## config.mk

```make
export PLATFORM = ihp-sg13g2
export DESIGN_NAME = fetch_stage_if_id_flat
export DESIGN_NICKNAME = d
export VERILOG_FILES = /design/src/rtl/mips_pkg.sv /design/src/rtl/fetch_stage_if_id_if.sv /design/src/rtl/if_id_reg.sv /design/src/rtl/fetch_stage_if_id.sv /design/src/flat_wrapper.sv
export SDC_FILE = /design/constraint.sdc
export NUM_CORES = 1
export LEC_CHECK = 0
export BUFFER_PORTS_ARGS = -buffer_cell sg13g2_buf_2
export CORE_UTILIZATION = 45
export DETAILED_ROUTE_END_ITERATION = 6
export PLACE_DENSITY = 0.67
export SLEW_MARGIN = 20
export SYNTH_ARGS = -nofsm -noshare
export SYNTH_HDL_FRONTEND = slang
export SYNTH_SLANG_ARGS = --single-unit
```

## constraint.sdc

```tcl
create_clock -name clk -period 1.4 [get_ports clk]
set_input_delay 0.21 -clock clk [delete_from_list [all_inputs] [get_ports clk]]
set_output_delay 0.21 -clock clk [all_outputs]
set_load 0.05 [all_outputs]
```

## src/rtl/mips_pkg.sv

```systemverilog
// Shared definitions for the MIPS fetch front end: bubble encoding and fetch FSM states.
package mips_pkg;

    localparam logic [31:0] NOP_INSTR = 32'h0000_0000;  // sll $0,$0,0

    typedef enum logic [1:0] {
        IDLE,
        FETCH,
        DISCARD
    } fetch_state_t;

endpackage

```

## src/rtl/fetch_stage_if_id_if.sv

```systemverilog
// Handshaked instruction-memory port between the fetch stage and instruction memory.
interface fetch_stage_if_id_if;

    logic        req;
    logic [31:0] addr;
    logic        ready;
    logic [31:0] rdata;

    modport master (
        output req,
        output addr,
        input  ready,
        input  rdata
    );

    modport slave (
        input  req,
        input  addr,
        output ready,
        output rdata
    );

endinterface

```

## src/rtl/if_id_reg.sv

```systemverilog
// IF/ID pipeline register: stall holds everything, flush or no-load inserts a bubble.
module if_id_reg #(
    parameter logic [31:0] NOP_INSTR = 32'h0000_0000
) (
    input  logic        clk,
    input  logic        rst_n,
    input  logic        stallD,
    input  logic        flushD,
    input  logic        load,
    input  logic [31:0] instrF,
    input  logic [31:0] pcPlus4F,
    output logic [31:0] InstrD,
    output logic [31:0] PCPlus4D,
    output logic        ValidD
);

    always_ff @(posedge clk or negedge rst_n) begin
        if (!rst_n) begin
            InstrD   <= NOP_INSTR;
            PCPlus4D <= 32'h0000_0000;
            ValidD   <= 1'b0;
        end else if (stallD) begin
            InstrD   <= InstrD;
            PCPlus4D <= PCPlus4D;
            ValidD   <= ValidD;
        end else if (load && !flushD) begin
            InstrD   <= instrF;
            PCPlus4D <= pcPlus4F;
            ValidD   <= 1'b1;
        end else begin
            // Flush and "nothing fetched" both leave PCPlus4D untouched.
            InstrD   <= NOP_INSTR;
            ValidD   <= 1'b0;
        end
    end

endmodule

```

## src/rtl/fetch_stage_if_id.sv

```systemverilog
// Fetch stage: PC, next-PC mux and request FSM over a wait-state instruction memory,
// feeding the IF/ID register with instructions or bubbles.
module fetch_stage_if_id
    import mips_pkg::*;
#(
    parameter logic [31:0] RESET_PC  = 32'h0000_0000,
    parameter logic [31:0] NOP_INSTR = mips_pkg::NOP_INSTR
) (
    input  logic                       clk,
    input  logic                       rst_n,
    input  logic                       StallF,
    input  logic                       StallD,
    input  logic                       FlushD,
    input  logic                       PCSrcD,
    input  logic [31:0]                PCBranchD,
    input  logic                       select_jumpD,
    input  logic [31:0]                PCJumpD,
    fetch_stage_if_id_if.master        imem,
    output logic [31:0]                InstrD,
    output logic [31:0]                PCPlus4D,
    output logic                       ValidD
);

    fetch_state_t state, stateNext;
    logic [31:0]  PCF, PCFNext;
    logic [31:0]  reqAddr, reqAddrNext;
    logic [31:0]  pcPlus4F;
    logic [31:0]  target;
    logic         redirect;
    logic         done;

    assign pcPlus4F  = PCF + 32'd4;
    assign imem.addr = reqAddr;

    always_ff @(posedge clk or negedge rst_n) begin
        if (!rst_n) begin
            state   <= IDLE;
            PCF     <= RESET_PC;
            reqAddr <= RESET_PC;
        end else begin
            state   <= stateNext;
            PCF     <= PCFNext;
            reqAddr <= reqAddrNext;
        end
    end

    always_comb begin
        stateNext   = state;
        PCFNext     = PCF;
        reqAddrNext = reqAddr;
        imem.req    = 1'b0;
        done        = 1'b0;
        redirect    = (select_jumpD || PCSrcD) && !StallF;
        target      = select_jumpD ? PCJumpD : PCBranchD;

        unique case (state)
            IDLE: begin
                stateNext = FETCH;
            end
            FETCH: begin
                imem.req = 1'b1;
                done     = imem.ready && !StallF;
                if (redirect) begin
                    PCFNext = target;
                    // The in-flight request is wrong-path: reissue now if it just
                    // completed, otherwise wait it out in DISCARD.
                    if (imem.ready) begin
                        reqAddrNext = target;
                    end else begin
                        stateNext = DISCARD;
                    end
                end else if (done) begin
                    PCFNext     = pcPlus4F;
                    reqAddrNext = pcPlus4F;
                end
            end
            DISCARD: begin
                imem.req = 1'b1;
                if (redirect) begin
                    PCFNext = target;
                end
                if (imem.ready) begin
                    reqAddrNext = PCFNext;
                    stateNext   = FETCH;
                end
            end
            default: begin
                stateNext = IDLE;
            end
        endcase
    end

    if_id_reg #(
        .NOP_INSTR (NOP_INSTR)
    ) u_if_id_reg (
        .clk      (clk),
        .rst_n    (rst_n),
        .stallD   (StallD),
        .flushD   (FlushD),
        .load     (done && !redirect),
        .instrF   (imem.rdata),
        .pcPlus4F (pcPlus4F),
        .InstrD   (InstrD),
        .PCPlus4D (PCPlus4D),
        .ValidD   (ValidD)
    );

endmodule

```

## src/flat_wrapper.sv

```systemverilog
// flat-port wrapper written by rule: the top's interface ports become plain ports
module fetch_stage_if_id_flat import mips_pkg::*;
#(
    parameter logic [31:0] RESET_PC  = 32'h0000_0000,
    parameter logic [31:0] NOP_INSTR = mips_pkg::NOP_INSTR
)
  (clk, rst_n, StallF, StallD, FlushD, PCSrcD, PCBranchD, select_jumpD, PCJumpD, InstrD, PCPlus4D, ValidD, imem_req, imem_addr, imem_ready, imem_rdata);
  fetch_stage_if_id_if imem_i ();
  input  logic clk;
  input  logic rst_n;
  input  logic StallF;
  input  logic StallD;
  input  logic FlushD;
  input  logic PCSrcD;
  input  logic [31:0] PCBranchD;
  input  logic select_jumpD;
  input  logic [31:0] PCJumpD;
  output logic [31:0] InstrD;
  output logic [31:0] PCPlus4D;
  output logic ValidD;
  output wire logic [$bits(imem_i.req)-1:0] imem_req;
  output wire logic [$bits(imem_i.addr)-1:0] imem_addr;
  input wire logic [$bits(imem_i.ready)-1:0] imem_ready;
  input wire logic [$bits(imem_i.rdata)-1:0] imem_rdata;
  assign imem_req = imem_i.req;
  assign imem_addr = imem_i.addr;
  assign imem_i.ready = imem_ready;
  assign imem_i.rdata = imem_rdata;
  fetch_stage_if_id #(.RESET_PC(RESET_PC), .NOP_INSTR(NOP_INSTR)) u_core (.clk(clk), .rst_n(rst_n), .StallF(StallF), .StallD(StallD), .FlushD(FlushD), .PCSrcD(PCSrcD), .PCBranchD(PCBranchD), .select_jumpD(select_jumpD), .PCJumpD(PCJumpD), .imem(imem_i), .InstrD(InstrD), .PCPlus4D(PCPlus4D), .ValidD(ValidD));
endmodule
```

Word level (Yosys, flattened, before mapping) --
Index checks and enable logic that the tools add are counted.
Storage, ports and cells: register bits 131, bits of input ports 104, logic and storage cells 47
Operators by class: $add $sub $neg 1, eq/ne operators 7, mux-type cells 17, bitwise logic cells 1, reductions and logical operators 15
Operators with widths (count):
- $mux W32 | 8
- $pmux W32 S2 | 2
- $add A32 B3 Y32 const B | 1
- $mux W2 | 3
- $pmux W2 S3 | 1
- $logic_and A1 B1 Y1 | 4
- $ne A2 B2 Y1 const B | 2
- $reduce_and A2 Y1 | 2
- $reduce_and A4 Y1 | 1
- $logic_not A1 Y1 | 3
- $mux W1 | 3
- $ne A3 B1 Y1 const B | 1
- $ne A3 B3 Y1 const B | 1
- $reduce_and A3 Y1 | 1
- $eq A2 B1 Y1 const B | 1
- $eq A2 B2 Y1 const B | 1
- $logic_not A2 Y1 | 1
- $ne A2 B1 Y1 const B | 1
- $reduce_bool A2 Y1 | 1
- $reduce_or A2 Y1 | 1
- $logic_or A1 B1 Y1 | 1
- $not A1 Y1 | 1

Logic depth before layout (Yosys ltp) --
Gate-level depths: netlist of run 1.
word-level depth 6, mapped depth 9

Cells and area by module --
A second synthesis of run 1 with hierarchy kept.
Unflattened totals: cells, all modules 785, area total of the unflattened synthesis 13678.5 um^2
Modules (own cells, without submodules):
- fetch_stage_if_id | instances 1, cells an instance 574, area each 8864.9 um^2
- if_id_reg | instances 1, cells an instance 211, area each 4813.6 um^2

Least setup slack after synthesis of run 1 --
OpenSTA, ideal clock, no wires.
kind flip-flop to flip-flop, start point register u_core.PCF[16], end point register u_core.reqAddr[29], in the netlist u_core.imem.addr[29], library setup time 0.139 ns, arrival 1.116 ns, setup slack 0.146 ns, stages on the path, launching flop included 9, buffers on the path 3, cell sequence dfrbpq_1 -> buf_8 -> and4_1 -> nand4_1 -> buf_4 -> buf_8 -> nor4_1 -> xnor2_1 -> a221oi_1
On the way: word-level cells in the longest chain between the ends 4
RTL lines:
- start, declared | RTL line fetch_stage_if_id.sv:25 | logic [31:0] PCF, PCFNext;
- start signal, assigned | RTL line fetch_stage_if_id.sv:42 | PCF <= PCFNext;
- $add A32 B3 Y32 | RTL line fetch_stage_if_id.sv:32 | assign pcPlus4F = PCF + 32'd4;
- $mux W32 | RTL line fetch_stage_if_id.sv:72 | end else if (done) begin
- $mux W32 | RTL line fetch_stage_if_id.sv:63 | if (redirect) begin
- $pmux W32 S2 | RTL line fetch_stage_if_id.sv:56 | unique case (state)
- end signal, assigned | RTL line fetch_stage_if_id.sv:43 | reqAddr <= reqAddrNext;
- end, declared | RTL line fetch_stage_if_id.sv:26 | logic [31:0] reqAddr, reqAddrNext;
Every way passes these cells. The select of a mux whose other input is x is not followed. A chain may end at the register's enable or synchronous reset.

Worst setup path after layout of run 1 --
start point register u_core.PCF[15], end point register u_core.reqAddr[28], in the netlist u_core.imem.addr[28]
Same word-level chain as after synthesis.

==> results of run 1 <==
-- worst register-to-register path, stage by stage, from the launching register on --
cell	delay [ps]
dfrbpq_1	190
and4_1	190
nand4_1	170
buf_1	150
nand3b_1	200
and3_1	130
nor4_1	140
-- path summary, 6_finish.rpt --
path	startpoint	end	slack, ps	cells after the start
worst max-delay path	u_core.PCF[15]	u_core.imem.addr[28]	80	6
worst min-delay path	imem_rdata[0]	u_core.u_if_id_reg.InstrD[0]	30	3
worst max register to register	u_core.PCF[15]	u_core.imem.addr[28]	80	6
worst min register to register	u_core.u_if_id_reg.PCPlus4D[18]	u_core.u_if_id_reg.PCPlus4D[18]	280	2
max in group asynchronous	rst_n	u_core.PCF[20]	700	4
min in group asynchronous	rst_n	u_core.PCF[28]	130	1
-- metal layers --
metal	GRT usage (%)	vias to the layer above
Metal1	-	3605
Metal2	22.8	3237
Metal3	16.7	153
Metal4	0	5
Metal5	0	-
-- report_power, final --
group | internal (W) | switching [W]
clock network | 0.00339 | 0.00140
logic | 0.00147 | 0.00288
registers | 0.00651 | 0.000419
total | 0.0114 | 0.00470
-- cell families (layout without fill, tap and decap cells) --
logic type | count (synthesis) | after routing | share of synthesized area (%)
AO/OA/AOI/OAI | 193 | 193 | 14.2
XOR/XNOR | 56 | 56 | 6.01
buffers and inverters | 133 | 468 | 9.08
flip-flops | 131 | 131 | 47.4
multiplexers | 35 | 35 | 4.69
AND/OR/NAND/NOR | 276 | 276 | 18.6
-- per-stage QoR --
stage | total power, W | setup TNS, ps | setup WS, ps | util, % | hold slack, ps
floorplan | 0.0101 | 0 | 146 | - | 276
CTS | 0.0161 | 0 | 33.0 | 59.1 | 0.287
finish | 0.0161 | 0 | 79.6 | 59.3 | 27.7
global placement | 0.0112 | -99.7 | -34.1 | 53.7 | 271
detailed placement | 0.0113 | -178 | -49.4 | 53.7 | 276
global route | 0.0167 | -70.6 | -33.7 | 59.3 | 0.653
-- flip-flops by register name, summed over array words and instances (netlist names) --
register                     flops
u_core.u_if_id_reg.PCPlus4D     32
u_core.imem.addr                32
u_core.u_if_id_reg.ValidD        1
u_core.u_if_id_reg.InstrD       32
u_core.state                     2
u_core.PCF                      32
-- final cells by class --
| type | instances | area (µm²) |
|---|---|---|
| clock inverter | 3 | 16.3 |
| clock buffer | 49 | 1500 |
| inverter | 52 | 283 |
| timing repair buffer | 364 | 3290 |
| sequential | 131 | 6420 |
| multi-input combinational | 560 | 5920 |
| fill | 1564 | 12000 |
-- repair_timing --
action | 4_1_cts | 5_1_grt
setup buffers | 5 | 1
hold buffers | 1 | 0
hold endpoints to repair | 1 | 0
endpoints found under the setup margin | 11 | 23
pin swaps | 1 | 3
gates resized for setup | 0 | 11
gates cloned | 0 | 0
-- layout by cell type, fill, tap and decap left out, types with 4 or more instances in the layout --
cell type  synthesis  layout
buf_16             1      16
buf_1             36     115
nor4_2             8       9
nand3_1           14      14
buf_8             12      43
inv_1             52      55
a21oi_1           36      35
a22oi_1           48      48
or2_1              5       5
and2_1             5       5
o21ai_1           89      89
xor2_1            11      11
nor4_1            10       9
dfrbpq_1         131     131
nor2b_1           11      11
nand2b_1          15      15
a21o_1            10      10
nand3b_1           6       6
mux2_1            35      35
and3_1             6       6
nand4_1           10      10
nor3_1            34      32
nor2_1            50      50
a221oi_1          10      10
nor3_2             3       5
and4_1             4       4
nand2_1           88      88
buf_4             12       9
xnor2_1           45      45
buf_2             20     229
==> out/qor.csv, run 1 <==
stage;metric;value;unit
status;status;finished, violations left;
status;failing checks;fanout limit;
power_and_ir_drop;Pleak;874;nW
global_route;Global Route Usage Sum;9.74;%
routing;Routed Antenna Nets;0;
logic_synthesis;Ys Warns;1;
setup_path;critical path's top delay family;simple AND/OR/NAND/NOR gates;
finish;share of cells above drive strength 1;27.3;%
clocking;clock root buffer;buf_8;
setup_path;CP Data Arrival Time;1540;ps
setup_path;Crit Path Class;reg -> reg;
routing;First-pass DRT Iterations;4;
place;Placed Cells;1100;
logic_synthesis;top cell type by total area after synthesis;dfrbpq_1;
routing;routed wl Metal4;705;µm
clocking;Worst-path clk slew;30;ps
routing;Iteration-0 DRC Markers;400;
die;Die X-Extent;208;µm
timing;final worst path period share;94.3;%
routing;DR WL/cell;28.0;µm
timing;relative slew slack;81.6;%
logic_synthesis;Distinct cells, synth;35;
global_route;vias in the first global route;7321;
clocking;latest clock arrival within the worst-skew pair;370;ps
routing;DRC errors left;0;
setup_path;CP Cell Sequence;and4_1 > nand4_1 > buf_1 > nand3b_1 > and3_1 > nor4_1;
place;post-DP HPWL;25500;µm
die;FP Rows;45;
flow_run;Max Cap Viol;0;
setup_path;CP bufs+invs;1;
die;initial core utilization;46.0;%
place;routability cong.;0.548;
setup_path;delay of the slowest critical-path stage;200;ps
clocking;maximum clock insertion buffer count;3;
timing;pins over their fanout limit;1;
die;Die Footprint;0.0434;mm²
finish;Antenna Cells;0;
global_route;largest net degree at the start of global routing;17;
setup_path;kind of end point of the critical path;flop;
place;Placed Area;0.0158;mm²
setup_path;crit-path max FO;3;
power_and_ir_drop;PD cells;922;mW/mm²
logic_synthesis;Avg Synthesized Cell Area;16.4;µm²
logic_synthesis;cell count after synthesis;824;
timing;Worst-Margin Slew;463;ps
logic_synthesis;synth top area cells;dfrbpq_1, o21ai_1, xnor2_1, nand2_1, mux2_1;
die;core area;0.0294;mm²
clocking;CTS Sinks;131;
global_route;global route total overflow;0;
routing;DRT Metal2 WL;16200;µm
logic_synthesis;post-synthesis sequential area ratio;47.4;%
clocking;TritonCTS Buffers;49;
timing;crit path time final;1320;ps
finish;Layout Nets;1262;
setup_path;Crit path required time;1620;ps
global_route;first-pass GRT wire length;48700;µm
logic_synthesis;Mapped Area;0.0135;mm²
timing;final hold violation count;0;
routing;Post-Route WL;32400;µm
die;I/O pin cnt;202;
power_and_ir_drop;VDD IR max;17.9;mV
finish;Syn-to-layout area delta;28.8;%
die;n_taps;0;
timing;fin. max-slew vios;0;
global_route;initial antenna violation count;0;
logic_synthesis;post-synth top area share;47.4;%
hold_path;Hold Crit Class;in -> reg;
logic_synthesis;top post-synthesis cells by count;dfrbpq_1, o21ai_1, nand2_1;
die;die height;208;µm
routing;via count;7000;
logic_synthesis;synthesis-stage register bit count;131;
routing;DR WL Metal3;15500;µm
clocking;H-Tree Depth;5;
timing;Peak Freq;757;MHz
routing;routed vias/inst;6.04;
logic_synthesis;top-count cell post-synth;dfrbpq_1;
finish;Finished Cell Area;0.0174;mm²
logic_synthesis;dominant synthesized flop cell;dfrbpq_1;
logic_synthesis;Syn Nets;928;
timing;unrepaired setup endpoints after global routing;true;
routing;max layer used;Metal5;
place;Port Buffers;201;
clocking;TritonCTS clock tree;done;
setup_path;slowest CP cell;nand3b_1;
timing;Clock Skews;6.41;ps
finish;Post-Layout Cell Count;1159;
timing;Final Setup Violations;0;
setup_path;startpoint types;flop;
Note: power is estimated with default switching activity, not from simulation.
==> run 2: changes to the inputs <==
--- a/config.mk
+++ b/config.mk
@@ -8,7 +8,7 @@
 export BUFFER_PORTS_ARGS = -buffer_cell sg13g2_buf_2
 export CORE_UTILIZATION = 45
 export DETAILED_ROUTE_END_ITERATION = 6
-export PLACE_DENSITY = 0.67
+export PLACE_DENSITY = 0.69
 export SLEW_MARGIN = 20
 export SYNTH_ARGS = -nofsm -noshare
 export SYNTH_HDL_FRONTEND = slang
==> run 2 against run 1 <==
The flow still finishes with violations (fanout limit). Wire length up 1.8%. Clock power is 0.8% lower. Sequential share of layout area down 0.59 points. Via count decreased by 0.23%. Final cell count up 1.1%. Critical path type unchanged. Critical endpoint is now u_core.imem.addr[29].
==> out/qor.csv, run 2 (synthesized netlist as in run 1, its figures left out) <==
stage;metric;value;unit;change
global_route;global route total overflow;0;;unchanged
routing;DR WL Metal3;15600;µm;+0.79%
clocking;CTS Sinks;131;;unchanged
die;FP Rows;45;;unchanged
global_route;vias in the first global route;7250;;-0.97%
routing;DRC errors left;0;;unchanged
timing;Final Setup Violations;0;;unchanged
routing;First-pass DRT Iterations;5;;+1
timing;Fin Hold WS;35.8;ps;+8.11 ps
setup_path;startpoint types;flop;;
routing;via count;6984;;-0.23%
clocking;TritonCTS Buffers;49;;unchanged
finish;Antenna Cells;0;;unchanged
timing;pins over their fanout limit;1;;unchanged
clocking;clock root buffer;buf_8;;
finish;share of cells above drive strength 1;27.6;%;+0.38 points
power_and_ir_drop;PD cells;907;mW/mm²;-1.6%
setup_path;RR Endpoint;u_core.imem.addr[29];;
clocking;TritonCTS clock tree;done;;
finish;most common cell after layout, fill and taps aside;buf_2;;
setup_path;kind of end point of the critical path;flop;;
routing;routed vias/inst;5.96;;-1.3%
clocking;Worst-path clk slew;20;ps;about the same
setup_path;R2R Setup Slk;50;ps;-30 ps
routing;DRT Metal2 WL;16400;µm;+1.3%
clocking;maximum clock insertion buffer count;3;;unchanged
timing;Clock Skews;5.45;ps;-0.956 ps
finish;Layout Nets;1275;;+1.0%
flow_run;Max Cap Viol;0;;unchanged
place;post-DP HPWL;25600;µm;+0.11%
global_route;initial antenna violation count;0;;unchanged
setup_path;R2R Path Start;u_core.PCF[17];;
routing;Post-Route WL;33000;µm;+1.8%
status;failing checks;fanout limit;;
die;core area;0.0294;mm²;unchanged
die;Die X-Extent;208;µm;unchanged
routing;Routed Antenna Nets;0;;unchanged
timing;unrepaired setup endpoints after global routing;true;;
timing;Peak Freq;742;MHz;-2.1%
setup_path;Crit path required time;1620;ps;about the same
routing;DR WL/cell;28.2;µm;+0.69%
global_route;largest net degree at the start of global routing;17;;unchanged
hold_path;Hold Crit Class;in -> reg;;
power_and_ir_drop;VDD IR max;10.7;mV;-40%
setup_path;Worst Setup SP;u_core.PCF[17];;
place;pre-CTS setup slack;43.3;ps;+92.7 ps
die;n_taps;0;;unchanged
setup_path;Setup crit end;u_core.imem.addr[29];;
setup_path;crit-path max FO;8;;+5
clocking;latest clock arrival within the worst-skew pair;360;ps;about the same
routing;Iteration-0 DRC Markers;319;;-20%
finish;Syn-to-layout area delta;31.0;%;
finish;most frequent cells in the layout;buf_2, dfrbpq_1, buf_1, o21ai_1, nand2_1;;
timing;setup slack after layout;51.9;ps;-27.7 ps
clocking;H-Tree Depth;5;;unchanged
timing;relative slew slack;85.5;%;+4.0 points
status;status;finished, violations left;;
routing;routed wl Metal4;959;µm;+36%
timing;crit path time final;1350;ps;+27.7 ps
setup_path;CP Data Arrival Time;1570;ps;+30 ps
die;die height;208;µm;unchanged
global_route;Global Route Usage Sum;9.94;%;+0.20 points
power_and_ir_drop;Pleak;867;nW;-0.79%
die;initial core utilization;46.0;%;unchanged
timing;fin. max-slew vios;0;;unchanged
setup_path;reg2reg path depth;7;;+1
place;routability cong.;0.542;;-1.0%
die;I/O pin cnt;202;;unchanged
timing;Worst-Margin Slew;363;ps;-99.5 ps
timing;final hold violation count;0;;unchanged
timing;final worst path period share;96.3;%;+2.0 points
global_route;first-pass GRT wire length;49400;µm;+1.3%
setup_path;Crit Path Class;reg -> reg;;
die;Die Footprint;0.0434;mm²;unchanged
place;Port Buffers;201;;unchanged
-- run 2: changes by cell type in the layout (fill, tap and decap cells not counted), sizes merged --
cell / delta
dlygate4sd3: +19
buf: -6
-- run 2: power breakdown --
group / switching (W) / internal, W
Clock: 0.00136 / 0.00339
Combinational: 0.00286 / 0.00149
Sequential: 0.000451 / 0.00652
-- run 2: per-layer routing --
metal   vias up  part of all wire (%)  track usage (%)
Metal5        -                 0.079                0
Metal4        6                   2.9            0.409
Metal3      140                    47             16.8
Metal2     3208                    50             23.2
Metal1     3630                     -                -
-- run 2: final cells by class --
class                      count  area (µm²)
timing repair buffer         377        3530
inverter                      52         283
multi-input combinational    560        5970
clock buffer                  49        1500
fill                        1496       11700
sequential                   131        6420
clock inverter                 3        16.3
-- run 2: worst max-delay path, stage by stage (launching register included) --
cell      delay (ps)
dfrbpq_1         180
and4_1           200
nand4_1          130
buf_4            120
buf_2            120
nor4_1           210
xnor2_1          110
a221oi_1         130
-- run 2: through the flow --
| stage | util (%) | cells | cell area, µm² | setup TNS (ps) | total power [W] |
|---|---|---|---|---|---|
| 2_1_floorplan | - | 824 | 13500 | 0 | 0.0101 |
| 3_3_place_gp | 53.4 | 1090 | 15700 | 0 | 0.0112 |
| 3_5_place_dp | 53.4 | 1090 | 15700 | 0 | 0.0113 |
| 4_1_cts | 59.7 | 1162 | 17600 | 0 | 0.0161 |
| 5_1_grt | 60.3 | 1172 | 17700 | -95.0 | 0.0167 |
| 6_report | 60.3 | 1172 | 17700 | 0 | 0.0161 |
-- run 2: repair_timing --
action	in CTS	in global routing
pin swaps	0	7
gates resized for setup	1	14
hold buffers	20	0
hold endpoints to repair	20	0
setup buffers	0	10
endpoints found under the setup margin	1	32
-- run 2: how the worst min path moves through the flow --
stage,startpoint,endpoint,slack [ps],cells after the start
after CTS,imem_rdata[28],u_core.u_if_id_reg.InstrD[28],0.7,3
after global routing,imem_rdata[5],u_core.u_if_id_reg.InstrD[5],20,3
after global placement,u_core.u_if_id_reg.PCPlus4D[16],u_core.u_if_id_reg.PCPlus4D[16],270,2
after detailed placement,u_core.u_if_id_reg.PCPlus4D[5],u_core.u_if_id_reg.PCPlus4D[5],270,2
after floorplan,u_core.state[0],u_core.state[0],280,1
final,imem_rdata[8],u_core.u_if_id_reg.InstrD[8],40,3
==> run 3: changes to the inputs <==
--- a/config.mk
+++ b/config.mk
@@ -5,11 +5,12 @@
 export SDC_FILE = /design/constraint.sdc
 export NUM_CORES = 1
 export LEC_CHECK = 0
-export BUFFER_PORTS_ARGS = -buffer_cell sg13g2_buf_2
+export BUFFER_PORTS_ARGS = -buffer_cell sg13g2_buf_4
 export CORE_UTILIZATION = 45
+export CTS_CLUSTER_SIZE = 5
 export DETAILED_ROUTE_END_ITERATION = 6
 export PLACE_DENSITY = 0.69
-export SLEW_MARGIN = 20
+export SLEW_MARGIN = 10
 export SYNTH_ARGS = -nofsm -noshare
 export SYNTH_HDL_FRONTEND = slang
 export SYNTH_SLANG_ARGS = --single-unit
==> run 3 against run 2 <==
The run still ends with fanout limit unresolved. Power rose by 2.7%. Via count is 0.76% lower. Die area is the same. Combinational power grew 8.7%. Register-to-register slack hardly changed. Sequential power is essentially flat.
==> out/qor.csv, run 3 (synthesized netlist as in run 1, its figures left out) <==
stage;metric;value;unit;change
finish;Syn-to-layout area delta;37.8;%;
setup_path;Critical Path Most Common Cell;a21oi_1;;
global_route;global route total overflow;0;;unchanged
setup_path;RR Endpoint;u_core.imem.addr[12];;
flow_run;Max Cap Viol;0;;unchanged
global_route;initial antenna violation count;0;;unchanged
power_and_ir_drop;Comb power frac;28.6;%;+1.5 points
timing;final hold violation count;0;;unchanged
global_route;first-pass GRT wire length;50700;µm;+2.7%
routing;DR WL/cell;28.8;µm;+2.3%
power_and_ir_drop;internal power;0.0118;W;+3.5%
routing;Routed Antenna Nets;0;;unchanged
finish;share of cells above drive strength 1;28.3;%;+0.66 points
place;post-DP HPWL;26200;µm;+2.4%
global_route;Global Route Usage Sum;10.2;%;+0.30 points
power_and_ir_drop;part of the power in registers;42.4;%;-1.0 points
global_route;largest net degree at the start of global routing;17;;unchanged
die;FP Rows;45;;unchanged
routing;routed vias/inst;5.98;;+0.35%
setup_path;reg2reg path depth;7;;unchanged
clocking;maximum clock insertion buffer count;3;;unchanged
clocking;TritonCTS clock tree;done;;
routing;Iteration-0 DRC Markers;283;;-11%
setup_path;startpoint types;flop;;
power_and_ir_drop;PD cells;886;mW/mm²;-2.3%
die;Die Footprint;0.0434;mm²;unchanged
status;status;finished, violations left;;
finish;multi-input logic area;0.00594;mm²;-0.55%
global_route;vias in the first global route;7311;;+0.84%
die;Die X-Extent;208;µm;unchanged
finish;Fillers;1471;;-1.7%
die;n_taps;0;;unchanged
setup_path;delay of the slowest critical-path stage;310;ps;+100 ps
finish;most frequent cells in the layout;buf_4, dfrbpq_1, buf_1, o21ai_1, nand2_1;;
routing;via count;6931;;-0.76%
clocking;Worst-path clk slew;20;ps;about the same
setup_path;R2R Setup Slk;50;ps;about the same
power_and_ir_drop;Sw Share;28.6;%;-0.51 points
timing;Final Setup Violations;0;;unchanged
timing;Peak Freq;743;MHz;+0.19%
hold_path;Hold Startpoint;imem_rdata[8];;
clocking;clock root buffer;buf_8;;
power_and_ir_drop;Clock Power Share;29.0;%;-0.6 points
clocking;H-Tree Depth;5;;unchanged
die;die height;208;µm;unchanged
routing;routed wl Metal4;1040;µm;+7.9%
die;initial core utilization;46.0;%;unchanged
die;I/O pin cnt;202;;unchanged
clocking;latest clock arrival within the worst-skew pair;370;ps;about the same
clocking;CTS Sinks;131;;unchanged
die;core area;0.0294;mm²;unchanged
power_and_ir_drop;Psw;0.00472;W;+0.94%
power_and_ir_drop;Pleak;834;nW;-3.8%
place;routability cong.;0.540;;-0.42%
clocking;TritonCTS Buffers;49;;unchanged
timing;fin. max-slew vios;0;;unchanged
routing;Post-Route WL;33400;µm;+1.2%
timing;total negative setup slack;0;ps;unchanged
routing;First-pass DRT Iterations;4;;-1
timing;crit path time final;1350;ps;-2.50 ps
setup_path;Crit Path Class;reg -> reg;;
power_and_ir_drop;Tot Pwr;0.0165;W;+2.7%
routing;DRC errors left;0;;unchanged
setup_path;CP Data Arrival Time;1590;ps;+20 ps
timing;final worst path period share;96.1;%;-0.18 points
place;Port Buffers;201;;unchanged
timing;Worst-Margin Slew;393;ps;+30.0 ps
setup_path;kind of end point of the critical path;flop;;
status;failing checks;fanout limit;;
hold_path;WHS Endpoint;u_core.u_if_id_reg.InstrD[8];;
setup_path;CP Cell Sequence;buf_2 > nand4_1 > buf_1 > nor4_1 > xor2_1 > a21oi_1 > a21oi_1;;
setup_path;R2R Path Start;u_core.PCF[5];;
routing;DRT Metal2 WL;16200;µm;-1.2%
power_and_ir_drop;VDD IR max;13.8;mV;+30%
hold_path;Hold Crit Class;in -> reg;;
finish;most common cell after layout, fill and taps aside;buf_4;;
setup_path;Crit path required time;1640;ps;+20 ps
setup_path;slowest CP cell;nor4_1;;
timing;relative slew slack;84.3;%;-1.2 points
finish;Antenna Cells;0;;unchanged
timing;pins over their fanout limit;1;;unchanged
finish;Storage cell area;0.00642;mm²;unchanged
setup_path;crit-path max FO;7;;-1
finish;Layout Nets;1262;;-1.0%
timing;unrepaired setup endpoints after global routing;false;;
timing;Clock Skews;5.47;ps;+0.0185 ps
routing;DR WL Metal3;16100;µm;+3.2%
hold_path;worst hold stages;3;;unchanged
-- run 3: worst max-delay path, delay by kind of cell, from the launching register on --
kind,cells,cell delay (ps)
and+or+nand+nor,2,410
buffers and inverters,2,300
DFF,1,180
AOI/OAI and AO/OA,2,170
xor gates and xnor gates,1,180
-- run 3: power by group through the flow --
| stage | Clock [W] | Sequential [W] | Combinational, W |
|---|---|---|---|
| final | 0.00479 | 0.00700 | 0.00473 |
| after global routing | 0.00502 | 0.00710 | 0.00507 |
| after CTS | 0.00481 | 0.00700 | 0.00473 |
| after detailed placement | 0 | 0.00703 | 0.00470 |
| after global placement | 0 | 0.00701 | 0.00467 |
| after floorplan | 0 | 0.00811 | 0.00199 |
-- run 3: cell type report --
class	count	share of cell area (%)
Inverter	52	1.52
Timing Repair Buffer	364	24.0
Multi-Input combinational cell	560	31.8
Sequential cell	131	34.4
Clock buffer	49	8.07
Clock inverter	3	0.0876
-- run 3: metal layers --
metal	share of wire, %	GRT usage, %	vias to the layer above
Metal1	-	-	3608
Metal2	49	23.5	3190
Metal3	48	17.7	131
Metal4	3.1	0.368	2
Metal5	0.11	0	-
-- run 3: timing repair --
| item | CTS | global route |
|---|---|---|
| hold buffers | 6 | 1 |
| hold endpoints to repair | 6 | 1 |
| endpoints found under the setup margin | 1 | 48 |
| gates resized for setup | 1 | 12 |
| setup buffers | 0 | 7 |
| pin swaps | 0 | 7 |
-- run 3: worst max path at each step --
stage,start,to
finish,u_core.PCF[5],u_core.imem.addr[12]
detailed placement,u_core.state[0],u_core.PCF[11]
CTS,u_core.state[1],u_core.imem.addr[16]
global placement,u_core.state[0],u_core.PCF[11]
global route,u_core.state[1],u_core.PCF[11]
floorplan,u_core.PCF[16],u_core.imem.addr[29]
-- run 3: metrics by stage --
step	area, µm²	util [%]	hold WS [ps]	std cells	setup WS (ps)
2_1_floorplan	13500	-	276	824	146
3_3_place_gp	16900	57.4	276	1093	20.1
3_5_place_dp	16900	57.4	279	1093	21.5
4_1_cts	18500	62.9	0.591	1151	12.3
5_1_grt	18600	63.4	3.22	1159	1.94
6_report	18600	63.4	26.8	1159	54.4
